===== src/rtl/monopix_rx_pkg.sv =====
// monopix_rx_pkg
//   Shared types for the hit receive path: the deserialized hit layout
//   (t_data), the packed 32-bit output word (t_hit_word), the flavour IDs
//   and the 6-bit Gray-to-binary decoder used for the LE/TE timestamps.
package monopix_rx_pkg;

    localparam logic [1:0] FLAVOR_PMOS_NOSF = 2'd0;
    localparam logic [1:0] FLAVOR_PMOS      = 2'd1;
    localparam logic [1:0] FLAVOR_COMP      = 2'd2;
    localparam logic [1:0] FLAVOR_HV        = 2'd3;

    localparam int DATA_W = 27;
    localparam int HIT_W  = 32;

    // Deserializer output, MSB first: {col, te, le, row}
    typedef struct packed {
        logic [5:0] col;
        logic [5:0] te;
        logic [5:0] le;
        logic [8:0] row;
    } t_data;

    // Output word; te_f carries either te_bin or ToT depending on build
    typedef struct packed {
        logic [1:0] flavor;
        logic [5:0] col;
        logic [8:0] row;
        logic [5:0] le;
        logic [5:0] te_f;
        logic [2:0] pad;
    } t_hit_word;

    function automatic logic [5:0] gray2bin6(input logic [5:0] g);
        logic [5:0] b;
        b[5] = g[5];
        for (int i = 4; i >= 0; i--) begin
            b[i] = b[i+1] ^ g[i];
        end
        return b;
    endfunction

endpackage


===== src/rtl/hit_rx_fifo_mem.sv =====
// hit_rx_fifo_mem
//   Show-ahead FIFO: DEPTH x W register array with wrapping pointers.
//   Ports:
//     clk, rst          clock, async active-high reset
//     wr_en, wr_data    write request; accepted unless full without a pop
//     rd_en             pop request; ignored while empty
//     rd_data           head entry (always driven from the array)
//     count/full/empty  occupancy status
module hit_rx_fifo_mem #(
    parameter int DEPTH = 16,
    parameter int W     = 32,
    localparam int AW   = $clog2(DEPTH),
    localparam int CW   = AW + 1
) (
    input  logic          clk,
    input  logic          rst,
    input  logic          wr_en,
    input  logic [W-1:0]  wr_data,
    input  logic          rd_en,
    output logic [W-1:0]  rd_data,
    output logic [CW-1:0] count,
    output logic          full,
    output logic          empty
);

    logic [DEPTH-1:0][W-1:0] mem_q, mem_d;
    logic [AW-1:0]           wr_ptr_q, wr_ptr_d;
    logic [AW-1:0]           rd_ptr_q, rd_ptr_d;
    logic [CW-1:0]           count_q, count_d;
    logic                    do_wr, do_rd;

    assign full  = (count_q == CW'(DEPTH));
    assign empty = (count_q == '0);

    // When full, a concurrent pop frees the head slot, which is exactly the
    // slot wr_ptr points at, so the write lands there as the new tail.
    assign do_rd = rd_en && !empty;
    assign do_wr = wr_en && (!full || do_rd);

    always_comb begin
        mem_d    = mem_q;
        wr_ptr_d = wr_ptr_q;
        rd_ptr_d = rd_ptr_q;
        count_d  = count_q;
        if (do_wr) begin
            mem_d[wr_ptr_q] = wr_data;
            wr_ptr_d        = wr_ptr_q + 1'b1;
        end
        if (do_rd) begin
            rd_ptr_d = rd_ptr_q + 1'b1;
        end
        case ({do_wr, do_rd})
            2'b10:   count_d = count_q + 1'b1;
            2'b01:   count_d = count_q - 1'b1;
            default: count_d = count_q;
        endcase
    end

    always_ff @(posedge clk or posedge rst) begin
        if (rst) begin
            mem_q    <= '0;
            wr_ptr_q <= '0;
            rd_ptr_q <= '0;
            count_q  <= '0;
        end else begin
            mem_q    <= mem_d;
            wr_ptr_q <= wr_ptr_d;
            rd_ptr_q <= rd_ptr_d;
            count_q  <= count_d;
        end
    end

    assign rd_data = mem_q[rd_ptr_q];
    assign count   = count_q;

endmodule


===== src/rtl/hit_rx_fifo.sv =====
// hit_rx_fifo
//   Receives deserialized hits, Gray-decodes LE/TE, packs a 32-bit word
//   tagged with FLAVOR and buffers it in a show-ahead FIFO. Input has no
//   backpressure, so words arriving while full are counted as lost.
//   Build option: HIT_RX_TOT_EN puts ToT=(te-le) mod 64 in dout[8:3]
//   instead of the decoded TE.
//   Ports:
//     clk_out, reset              clock, async active-high reset
//     data_in, data_in_strobe     hit {col,te,le,row} with 1-cycle strobe
//     dout, dout_valid, dout_ready  head word, valid/ready handshake
//     fifo_count                  words stored
//     overflow, lost_cnt          sticky drop flag, saturating drop count
//     clear_lost                  clears overflow/lost_cnt (a drop wins)
module hit_rx_fifo
    import monopix_rx_pkg::*;
#(
    parameter logic [1:0] FLAVOR = 2'd0,
    parameter int         DEPTH  = 16,
    parameter int         LOST_W = 8
) (
    input  logic                     clk_out,
    input  logic                     reset,
    input  logic [26:0]              data_in,
    input  logic                     data_in_strobe,
    output logic [31:0]              dout,
    output logic                     dout_valid,
    input  logic                     dout_ready,
    output logic [$clog2(DEPTH):0]   fifo_count,
    output logic                     overflow,
    output logic [LOST_W-1:0]        lost_cnt,
    input  logic                     clear_lost
);

    t_data       din;
    t_hit_word   s1_word_q, s1_word_d;
    logic        s1_valid_q, s1_valid_d;
    logic        overflow_q, overflow_d;
    logic [LOST_W-1:0] lost_cnt_q, lost_cnt_d;
    logic [5:0]  le_bin, te_bin;
    logic        fifo_full, fifo_empty, pop, drop;

    assign din = t_data'(data_in);

    // Stage 1: decode and pack
    always_comb begin
        le_bin     = gray2bin6(din.le);
        te_bin     = gray2bin6(din.te);
        s1_valid_d = data_in_strobe;
        s1_word_d  = s1_word_q;
        if (data_in_strobe) begin
            s1_word_d.flavor = FLAVOR;
            s1_word_d.col    = din.col;
            s1_word_d.row    = din.row;
            s1_word_d.le     = le_bin;
`ifdef HIT_RX_TOT_EN
            s1_word_d.te_f   = te_bin - le_bin;  // wraps mod 64
`else
            s1_word_d.te_f   = te_bin;
`endif
            s1_word_d.pad    = 3'b000;
        end
    end

    // Stage 2: FIFO write; drop only when full with no pop this cycle
    assign pop  = dout_valid && dout_ready;
    assign drop = s1_valid_q && fifo_full && !pop;

    always_comb begin
        overflow_d = overflow_q;
        lost_cnt_d = lost_cnt_q;
        if (drop) begin
            overflow_d = 1'b1;
            if (clear_lost) begin
                lost_cnt_d = LOST_W'(1);
            end else if (lost_cnt_q != '1) begin
                lost_cnt_d = lost_cnt_q + 1'b1;
            end
        end else if (clear_lost) begin
            overflow_d = 1'b0;
            lost_cnt_d = '0;
        end
    end

    always_ff @(posedge clk_out or posedge reset) begin
        if (reset) begin
            s1_word_q  <= '0;
            s1_valid_q <= 1'b0;
            overflow_q <= 1'b0;
            lost_cnt_q <= '0;
        end else begin
            s1_word_q  <= s1_word_d;
            s1_valid_q <= s1_valid_d;
            overflow_q <= overflow_d;
            lost_cnt_q <= lost_cnt_d;
        end
    end

    hit_rx_fifo_mem #(
        .DEPTH (DEPTH),
        .W     (HIT_W)
    ) u_mem (
        .clk     (clk_out),
        .rst     (reset),
        .wr_en   (s1_valid_q),
        .wr_data (s1_word_q),
        .rd_en   (pop),
        .rd_data (dout),
        .count   (fifo_count),
        .full    (fifo_full),
        .empty   (fifo_empty)
    );

    assign dout_valid = !fifo_empty;
    assign overflow   = overflow_q;
    assign lost_cnt   = lost_cnt_q;

endmodule


===== config.mk =====
export PLATFORM = asap7
export DESIGN_NAME = hit_rx_fifo
export DESIGN_NICKNAME = d
export VERILOG_FILES = /design/src/rtl/monopix_rx_pkg.sv /design/src/rtl/hit_rx_fifo_mem.sv /design/src/rtl/hit_rx_fifo.sv
export SDC_FILE = /design/constraint.sdc
export NUM_CORES = 1
export LEC_CHECK = 0
export BUFFER_PORTS_ARGS = -buffer_cell BUFx2_ASAP7_75t_R
export CAP_MARGIN = 0
export CORE_ASPECT_RATIO = 1.2
export CORE_MARGIN = 2
export CORE_UTILIZATION = 45
export CORNER = WC
export CTS_CLUSTER_SIZE = 24
export DETAILED_ROUTE_END_ITERATION = 12
export GPL_TIMING_DRIVEN = 0
export PLACE_DENSITY = 0.72
export SYNTH_ARGS = -nofsm -noshare
export SYNTH_HDL_FRONTEND = slang
export SYNTH_SLANG_ARGS = --single-unit

===== constraint.sdc =====
# times in ps, capacitances in fF
create_clock -name clk_out -period 6740 [get_ports clk_out]
set_input_delay 337 -clock clk_out [delete_from_list [all_inputs] [get_ports clk_out]]
set_output_delay 337 -clock clk_out [all_outputs]
set_load 2 [all_outputs]

==> key figures, run 1 <==
Final layout
  • Fin nets: 3180
  • Diode count: 0
  • Area grow syn2layout: 13.56%
  • Share of layout cells above drive strength 1: 0.3484
  • Final Cell Area: 422.1 um2

Yosys
  • Ys async rst share: 1.000
  • #FFs+latches synth: 482
  • Synthesized instance count: 2546
  • Ys flop type: DFFASRHQNx1
  • Sequential area share after synthesis: 0.4916
  • Area fraction of the dominant cell type after synthesis: 0.4916
  • Ranking of synthesized cells by area: DFFASRHQNx1 (49%), NAND2x1 (13%), OA21x2 (9.6%), OA211x2 (6.8%), AOI21x1 (3.5%)
  • Post-Syn Area per Cell: 0.1460 um2
  • Syn Std Cell Area: 371.7 um2
  • YS warnings: 1
  • Yosys top cell by area: DFFASRHQNx1
  • Distinct cells, synth: 34

GRT
  • First-pass GRT wire length: 13750 um
  • Tot GR Track Use: 0.1015
  • Vias in the first global route: 22.53k
  • Remaining global-route overflow: 0
  • Largest net degree at the start of global routing: 41

Clocking
  • Clk buf depth: 3
  • Worst-path clk slew: 27 ps
  • Clock latency on the worst-skew pair: 145 ps
  • Post-CTS Setup Bufs: 0
  • CTS tree: done
  • H-Tree Depth: 1
  • Clock tree sinks: 482
  • CTS root buffer: BUFx8
  • Inserted Clock Buffers: 26
  • Post-cts repair resize count: 0
  • Hold_buf cts: 0

Floorplan
  • Site row count: 116
  • Area of the core: 818.6 um2
  • Top-level port count: 79
  • Die H: 35.48 um
  • Full die area: 1073 um2
  • Die width: 30.23 um
  • Initial Utilization: 0.4540

STA
  • Final Setup Violations: 0
  • Worst-Margin Slew: 161.4 ps
  • Tcrit/Tclk final: 0.1503
  • Final Critical Period: 1013 ps
  • Peak Freq: 987.3 MHz
  • Layout Skew: 17.20 ps
  • RSZ-0062 raised after global routing: false
  • Final Hold Vio Count: 0
  • Slew Limit Fails: 0
  • Setup_tns: 0 ps
  • Slew headroom: 0.4957
  • Worst hold slack: 84.46 ps

Pwr
  • Total chip power: 0.0003542 W
  • Leakage: 4003 nW
  • PwrDens: 839.3 nW/um2
  • Worst vdd ir: 0.2661 mV

Worst setup path
  • Worst-path maximum fanout: 10
  • Data arrival, critical path: 676 ps
  • Crit path capture type: output pin
  • WP data required: 6403 ps
  • Crit start category: flop
  • Setup CP Type: flop to output pin

Routing
  • WL M4: 1026 um
  • M3 Wirelength: 5005 um
  • DRT M2 WL: 3130 um
  • Drt drc: 0
  • Top sig layer: M6
  • Vias: 26.31k
  • Drt pass-1 iters: 4
  • Initial DRC count: 732
  • Post-route ant nets: 0
  • Routed vias/inst: 7.610
  • Drt wl/cell: 2.717 um
  • WL final: 9394 um

Placed design
  • Placed Instance Area: 411.1 um2
  • Dpl hpwl: 7193 um
  • PortBufs: 73
  • Final GP Congestion: 0.6040

Outcome
  • Status: completed

Job
  • Maxcap violations: 0

Hold path
  • Hold Crit Class: flop to flop
Yosys cell counts (2+ instances only):
master,n
AND2x2,118
AND3x1,39
AND4x1,5
AO21x1,8
AO32x1,2
AOI21x1,112
BUFx12f,9
BUFx2,153
BUFx3,39
BUFx4f,2
BUFx6f,21
DFFASRHQNx1,482
FAx1,2
INVx1,260
NAND2x1,540
NOR2x1,15
OA211x2,216
OA21x2,351
OA33x2,27
OAI21x1,4
OAI22x1,2
OR2x2,5
OR3x1,69
OR4x1,32
OR5x1,3
XNOR2x2,20
XOR2x2,3
sequential cells by signal (all words and copies together) (netlist names):
register        cells
u_mem.count         5
u_mem.rd_ptr_q      4
s1_word_q          27
s1_valid_q          1
overflow            1
u_mem.mem_q       432
lost_cnt            8
u_mem.wr_ptr_q      4
kinds of logic after synthesis:
family | count (synthesis) | synth area share
flip-flops | 482 | 0.4916
adder cells (fa/ha/maj) | 2 | 0.001098
other | 2 | 0.0002354
XOR/XNOR | 23 | 0.009925
AND/OR/NAND/NOR | 830 | 0.1974
buffers and inverters | 485 | 0.08521
AO/OA/AOI/OAI | 722 | 0.2145
where the power goes:
group,switching (W),internal [W],total (W)
Clock,0.0000232,0.0000256,0.0000490
Sequential,0.0000190,0.000115,0.000135
Combinational,0.0000835,0.0000844,0.000170
Total,0.000126,0.000225,0.000354
critical path: stages (launching register included):
cell and delay (ps):
DFFASRHQNx1 87, BUFx2 62, INVx1 77, BUFx2 75, OA211x2 69, OR4x1 65
AND3x1 44, BUFx2 43
cell usage in the layout (no fill, tap or decap), types with 2 or more instances in the layout:
cell type and instances:
BUFx8 9, BUFx3 39, BUFx2 231, OA211x2 216, OR4x1 32, AND2x2 118, XNOR2x2 20, XOR2x2 3
BUFx16f 36, OA21x2 351, OAI22x1 2, TIELOx1 5, BUFx4f 2, OAI21x1 4, OR3x1 69, OA33x2 27
AND4x1 5, OR5x1 3, TIEHIx1 482, INVx3 3, BUFx10 4, BUFx12f 11, DFFASRHQNx1 482, AO21x1 8
AO32x1 2, FAx1 2, NAND2x1 540, AOI21x1 112, INVx1 259, BUFx6f 21, INVx4 4, OR2x2 5
NOR2x1 15, AND3x1 39
path summary, 6_finish.rpt:
check                      slack [ps]          endpoint              start  cells after the start
setup / recovery                 5727          dout[13]  u_mem.rd_ptr_q[1]                      7
hold / removal                     84  u_mem.mem_q[262]   u_mem.mem_q[262]                      1
setup reg to reg                 6178    u_mem.count[3]     u_mem.count[0]                      8
hold reg to reg                    84  u_mem.mem_q[262]   u_mem.mem_q[262]                      1
max in group asynchronous        6156   u_mem.mem_q[41]              reset                      8
min in group asynchronous         212  u_mem.mem_q[468]              reset                      2
layout make-up:
type | instances | area (um2)
plain buffers | 224 | 20.22
inverters | 261 | 11.49
multi-input cells | 1577 | 157.2
repair buffers | 87 | 9.696
fillers | 4379 | 396.5
clock buffers | 42 | 10.45
well taps | 291 | 8.486
clock inverters | 6 | 0.5103
tie cells | 487 | 21.30
flip-flops and latches | 482 | 182.7
metal layers:
layer  vias to the layer above  GRT usage
M2                       15259     0.2287
M4                         169    0.01595
M3                        1774     0.2281
M6                           0          0
M1                        9101          -
M5                           4    0.01712
M7                           -          0
metrics by stage:
step,instances,util,setup WS [ps]
floorplan,3031,-,4036
global placement,3395,0.4968,3304
detailed placement,3409,0.5022,5883
CTS,3457,0.5156,5723
global route,3457,0.5156,5707
finish,3457,0.5156,5727
(Power assumes the default switching activity.)
==> run 2, diff against run 1 <==
- clock period: 6740 -> 990 ps (I/O delays scaled with it)
==> key figures, run 2 (synthesis results as in run 1) <==
Placed design
  • Final GP Congestion: 0.6100
  • Pre-CTS setup slack: 421.9 ps
  • PortBufs: 73
  • Dpl hpwl: 7073 um
  • Placed Instance Area: 409.0 um2

Pwr
  • Leakage: 4035 nW
  • Worst vdd ir: 1.943 mV
  • Switch Pwr: 0.0008546 W
  • Clock network power share: 0.137
  • PwrDens: 5598 nW/um2
  • Power share of the combinational group: 0.481
  • Int Power: 0.001526 W
  • Net Sw Frac: 0.3583
  • Sequential power share: 0.382

Final layout
  • Final Cell Area: 426.0 um2
  • Area of the multi-input gates: 157.2 um2
  • Final core utilization: 0.5204
  • Diode count: 0
  • Largest Register: u_mem.mem_q
  • Seq. cell area: 182.7 um2
  • Number of flip-flops under the largest register name: 432
  • # fillers: 4252
  • Fin nets: 3253
  • Share of layout cells above drive strength 1: 0.3627
  • Area grow syn2layout: 14.62%
  • Commonest cells after routing, fill and taps aside: NAND2x1 (540), DFFASRHQNx1 (482), TIEHIx1 (482), OA21x2 (351), BUFx2 (309)
  • Commonest non-fill, non-tap cell in the layout: NAND2x1

STA
  • Tcrit/Tclk final: 0.7333
  • Final Setup Violations: 0
  • Final Critical Period: 726.0 ps
  • Worst hold slack: 10.58 ps
  • Peak Freq: 1377 MHz
  • Worst-Margin Slew: 205.8 ps
  • Layout Skew: 20.70 ps
  • Final worst setup slack: 264.0 ps
  • RSZ-0062 raised after global routing: false
  • Slew headroom: 0.3569
  • Final Hold Vio Count: 0
  • Setup_tns: 0 ps
  • Slew Limit Fails: 0

Floorplan
  • Die width: 30.23 um
  • Top-level port count: 79
  • Initial Utilization: 0.4540
  • Full die area: 1073 um2
  • Site row count: 116
  • Die H: 35.48 um
  • Area of the core: 818.6 um2

Worst setup path
  • Crit path max-delay family: buffers and inverters
  • Crit path capture type: output pin
  • Worst path slowest cell: DFFASRHQNx1
  • CP cell instances: BUFx2, INVx1, BUFx2, OA211x2, OR4x1, AND3x1, BUFx2
  • Register-to-register setup slack: 425 ps
  • Crit start category: flop
  • Setup CP Type: flop to output pin
  • Worst-path maximum fanout: 10
  • Worst Path Buf+Inv: 4
  • Max incr delay on CP: 87 ps
  • WP data required: 941 ps
  • Data arrival, critical path: 677 ps
  • CP dominant cell by count: BUFx2

Clocking
  • CTS tree: done
  • Post-CTS Setup Bufs: 0
  • Hold_buf cts: 81
  • Clock latency on the worst-skew pair: 148 ps
  • Worst-path clk slew: 32 ps
  • Inserted Clock Buffers: 26
  • H-Tree Depth: 1
  • Clk buf depth: 3
  • CTS root buffer: BUFx8
  • Clock tree sinks: 482

GRT
  • First-pass GRT wire length: 13860 um
  • Remaining global-route overflow: 0
  • Vias in the first global route: 22.68k
  • Largest net degree at the start of global routing: 96
  • Tot GR Track Use: 0.1020

Routing
  • Routed vias/inst: 7.484
  • Initial DRC count: 786
  • Post-route ant nets: 0
  • Vias: 26.40k
  • Drt drc: 0
  • Drt pass-1 iters: 6
  • Drt wl/cell: 2.666 um
  • WL final: 9406 um

Job
  • Maxcap violations: 0

Outcome
  • Status: completed

Hold path
  • Hold Crit Class: primary input to flop
[run 2: cell count changes in the layout (fill, tap and decap cells not counted), sizes merged]
cell	before	now
INV	267	268
BUF	353	422
CKINVDC	0	1
[run 2: cell type report]
class / instances / area share
flip-flops and latches: 482 / 0.4289
multi-input cells: 1577 / 0.3690
tie cells: 487 / 0.05000
plain buffers: 224 / 0.04747
repair buffers: 160 / 0.03190
inverters: 261 / 0.02721
clock buffers: 38 / 0.02334
well taps: 291 / 0.01992
clock inverters: 8 / 0.002259
[run 2: worst paths after layout]
path	endpoint	start	cells after the start
worst max register to register	u_mem.count[3]	u_mem.count[0]	8
min in group asynchronous	u_mem.mem_q[369]	reset	6
worst max-delay path	dout[14]	u_mem.rd_ptr_q[1]	7
worst min register to register	u_mem.mem_q[298]	u_mem.mem_q[298]	1
max in group asynchronous	u_mem.mem_q[454]	reset	8
worst min-delay path	s1_word_q[24]	data_in[21]	5
[run 2: per-layer routing]
| layer | global-route usage | up-vias | routed length [um] |
|---|---|---|---|
| M7 | 0 | - | 0 |
| M2 | 0.2342 | 15238 | 3188 |
| M5 | 0.01472 | 0 | 191 |
| M4 | 0.01404 | 147 | 980 |
| M1 | - | 9245 | - |
| M6 | 0 | 0 | 0 |
| M3 | 0.2292 | 1773 | 5044 |
[run 2: per-stage QoR]
step	power [W]	std cells
after floorplan	0.001826	3031
after global placement	0.002046	3395
after detailed placement	0.002049	3400
after CTS	0.002377	3527
after global routing	0.002454	3528
final	0.002385	3528
[run 2: power groups by stage]
stage | combinational [W] | clock [W] | sequential, W
CTS | 0.00114 | 0.000328 | 0.000909
global placement | 0.00112 | 0 | 0.000924
detailed placement | 0.00113 | 0 | 0.000918
finish | 0.00115 | 0.000327 | 0.000910
global route | 0.00119 | 0.000341 | 0.000921
floorplan | 0.000920 | 0 | 0.000907
[run 2: worst min-delay path, stage by stage]
cell and delay (ps):
BUFx2 24, BUFx2 27, BUFx2 26, OA21x2 34, BUFx2 26
==> run 3, diff against run 2 <==
- ABC_AREA: default -> 1
- PLACE_DENSITY: 0.72 -> 0.74
- clock period: 990 -> 655 ps (I/O delays scaled with it)
==> key figures, run 3 <==
STA
  • Slew headroom: 0.3096
  • Layout Skew: 19.55 ps
  • RSZ-0062 raised after global routing: true
  • Final Hold Vio Count: 0
  • Final Critical Period: 641.8 ps
  • Worst hold slack: 9.268 ps
  • Slew Limit Fails: 0
  • Worst-Margin Slew: 220.9 ps
  • Peak Freq: 1558 MHz
  • Tcrit/Tclk final: 0.9798
  • Final Setup Violations: 0

Yosys
  • Most common cell in the netlist: AO21x1
  • Area fraction of the dominant cell type after synthesis: 0.4843
  • Distinct cells, synth: 28
  • Ys async rst share: 1.000
  • #FFs+latches synth: 482
  • Yosys top cell by area: DFFASRHQNx1
  • Syn Std Cell Area: 377.3 um2
  • Ranking of synthesized cells by area: DFFASRHQNx1 (48%), OAI21x1 (15%), AO21x1 (13%), NAND2x1 (11%), BUFx12f (3.1%)
  • Most common library cells after synthesis: AO21x1 (576), OAI21x1 (483), DFFASRHQNx1 (482), NAND2x1 (473), BUFx2 (102)
  • Post-Syn Area per Cell: 0.1547 um2
  • YS warnings: 1
  • Synthesized instance count: 2438
  • Sequential area share after synthesis: 0.4843
  • Ys flop type: DFFASRHQNx1

Clocking
  • Clock latency on the worst-skew pair: 150 ps
  • Worst-path clk slew: 25 ps
  • Clk buf depth: 3
  • Inserted Clock Buffers: 27
  • CTS tree: done
  • CTS root buffer: BUFx8
  • H-Tree Depth: 1
  • Clock tree sinks: 482

Final layout
  • Area of the multi-input gates: 164.8 um2
  • Final core utilization: 0.5284
  • # fillers: 3949
  • Commonest cells after routing, fill and taps aside: AO21x1 (576), OAI21x1 (483), DFFASRHQNx1 (482), TIEHIx1 (482), NAND2x1 (472)
  • Fin nets: 3183
  • Share of layout cells above drive strength 1: 0.1757
  • Seq. cell area: 182.7 um2
  • Commonest non-fill, non-tap cell in the layout: AO21x1
  • Number of flip-flops under the largest register name: 432
  • Area grow syn2layout: 15.61%
  • Diode count: 0
  • Largest Register: u_mem.mem_q

Routing
  • Drt wl/cell: 2.902 um
  • Drt drc: 0
  • Drt pass-1 iters: 4
  • Post-route ant nets: 0
  • Initial DRC count: 589
  • WL final: 10040 um
  • Routed vias/inst: 7.750
  • Vias: 26.82k

Job
  • Maxcap violations: 0

Pwr
  • Leakage: 4385 nW
  • Worst vdd ir: 4.471 mV
  • PwrDens: 8382 nW/um2

Worst setup path
  • Crit path capture type: output pin
  • WP data required: 622 ps
  • Data arrival, critical path: 609 ps
  • Worst-path maximum fanout: 10
  • Crit start category: flop
  • Setup CP Type: flop to output pin

Floorplan
  • Top-level port count: 79
  • Area of the core: 825.3 um2
  • Initial Utilization: 0.4571
  • Full die area: 1087 um2
  • Die width: 30.43 um
  • Die H: 35.72 um
  • Site row count: 116

GRT
  • Remaining global-route overflow: 0
  • Vias in the first global route: 23.86k
  • First-pass GRT wire length: 14680 um
  • Tot GR Track Use: 0.1084
  • Largest net degree at the start of global routing: 107

Placed design
  • Final GP Congestion: 0.6516
  • Dpl hpwl: 7647 um
  • PortBufs: 73

Outcome
  • Status: completed

Hold path
  • Hold Crit Class: primary input to flop
## run 3: cell types whose count changed in the layout (fill, tap and decap cells not counted), moves of 28 or more
cell / change
AO21x1: +568
OAI21x1: +479
OA21x2: -329
OA211x2: -216
INVx1: -215
AND2x2: -101
AOI21x1: -97
NAND2x1: -68
OR3x1: -66
BUFx2: -55
BUFx12f: +36
OR4x1: -31
AND3x1: -28
## run 3: what timing repair did
action                                  4_1_cts  5_1_grt
pin swaps                                     0        0
hold buffers                                117        0
endpoints found under the setup margin       29       27
hold endpoints to repair                    140        0
setup buffers                                 3        0
gates cloned                                  1        1
## run 3: area by class of cell
class / count / share of cell area
repair buffers: 198 / 0.03687
flip-flops and latches: 482 / 0.4189
clock inverters: 7 / 0.002106
clock buffers: 43 / 0.02457
plain buffers: 203 / 0.06285
tie cells: 487 / 0.04884
multi-input cells: 1680 / 0.3780
inverters: 69 / 0.008291
well taps: 291 / 0.01946
repair inverters: 1 / 0.0001003
## run 3: cell families (layout without fill, tap and decap cells)
| family | after synthesis | count (layout) | share of synthesized area |
|---|---|---|---|
| XOR/XNOR | 17 | 17 | 0.007227 |
| flip-flops | 482 | 482 | 0.4843 |
| AND/OR/NAND/NOR | 565 | 565 | 0.1350 |
| adder cells (fa/ha/maj) | 2 | 2 | 0.001082 |
| other | 2 | 487 | 0.0002319 |
| AO/OA/AOI/OAI | 1096 | 1096 | 0.2935 |
| buffers and inverters | 274 | 521 | 0.07865 |
## run 3: power breakdown
part	switching (W)	internal [W]	total, W
Combinational	0.000924	0.000801	0.00173
Sequential	0.000255	0.00116	0.00141
Clock	0.000242	0.000273	0.000515
Total	0.00142	0.00223	0.00366
## run 3: path summary, 6_finish.rpt
| path | startpoint | end | slack (ps) | depth (start not counted) |
|---|---|---|---|---|
| max | u_mem.rd_ptr_q[1] | dout[28] | 13 | 9 |
| min | data_in[19] | s1_word_q[7] | 9 | 5 |
| max reg2reg | u_mem.count[3] | u_mem.count[2] | 36 | 9 |
| min reg2reg | u_mem.mem_q[302] | u_mem.mem_q[302] | 80 | 1 |
| max in group asynchronous | reset | u_mem.mem_q[76] | 422 | 7 |
| min in group asynchronous | reset | u_mem.mem_q[342] | 19 | 6 |
## run 3: critical path, stage by stage (launching register included)
cell and delay (ps):
DFFASRHQNx1 96, INVx1 26, BUFx2 53, BUFx2 77, AO21x1 42, AO21x1 27, AO21x1 30, AO21x1 31
OAI21x1 28, BUFx2 45
## run 3: metrics by stage
step	std cells	worst slack, ps	setup TNS (ps)	power [W]	instance area (um2)
after floorplan	2923	48.22	0	0.002701	398.5
after global placement	3287	-205.4	-81330	0.003068	412.3
after detailed placement	3291	-6.151	-7.046	0.003099	414.2
after CTS	3461	0.8841	0	0.003621	435.1
after global routing	3461	-2.448	-3.819	0.003754	436.1
final	3461	13.21	0	0.003655	436.1
## run 3: routing by layer
metal  vias up  track usage  wire [um]
M5           4      0.02420        355
M6           2            0          3
M3        2144       0.2468       5363
M4         190      0.02155       1286
M2       15376       0.2311       3034
M1        9107            -          -
M7           -            0          2
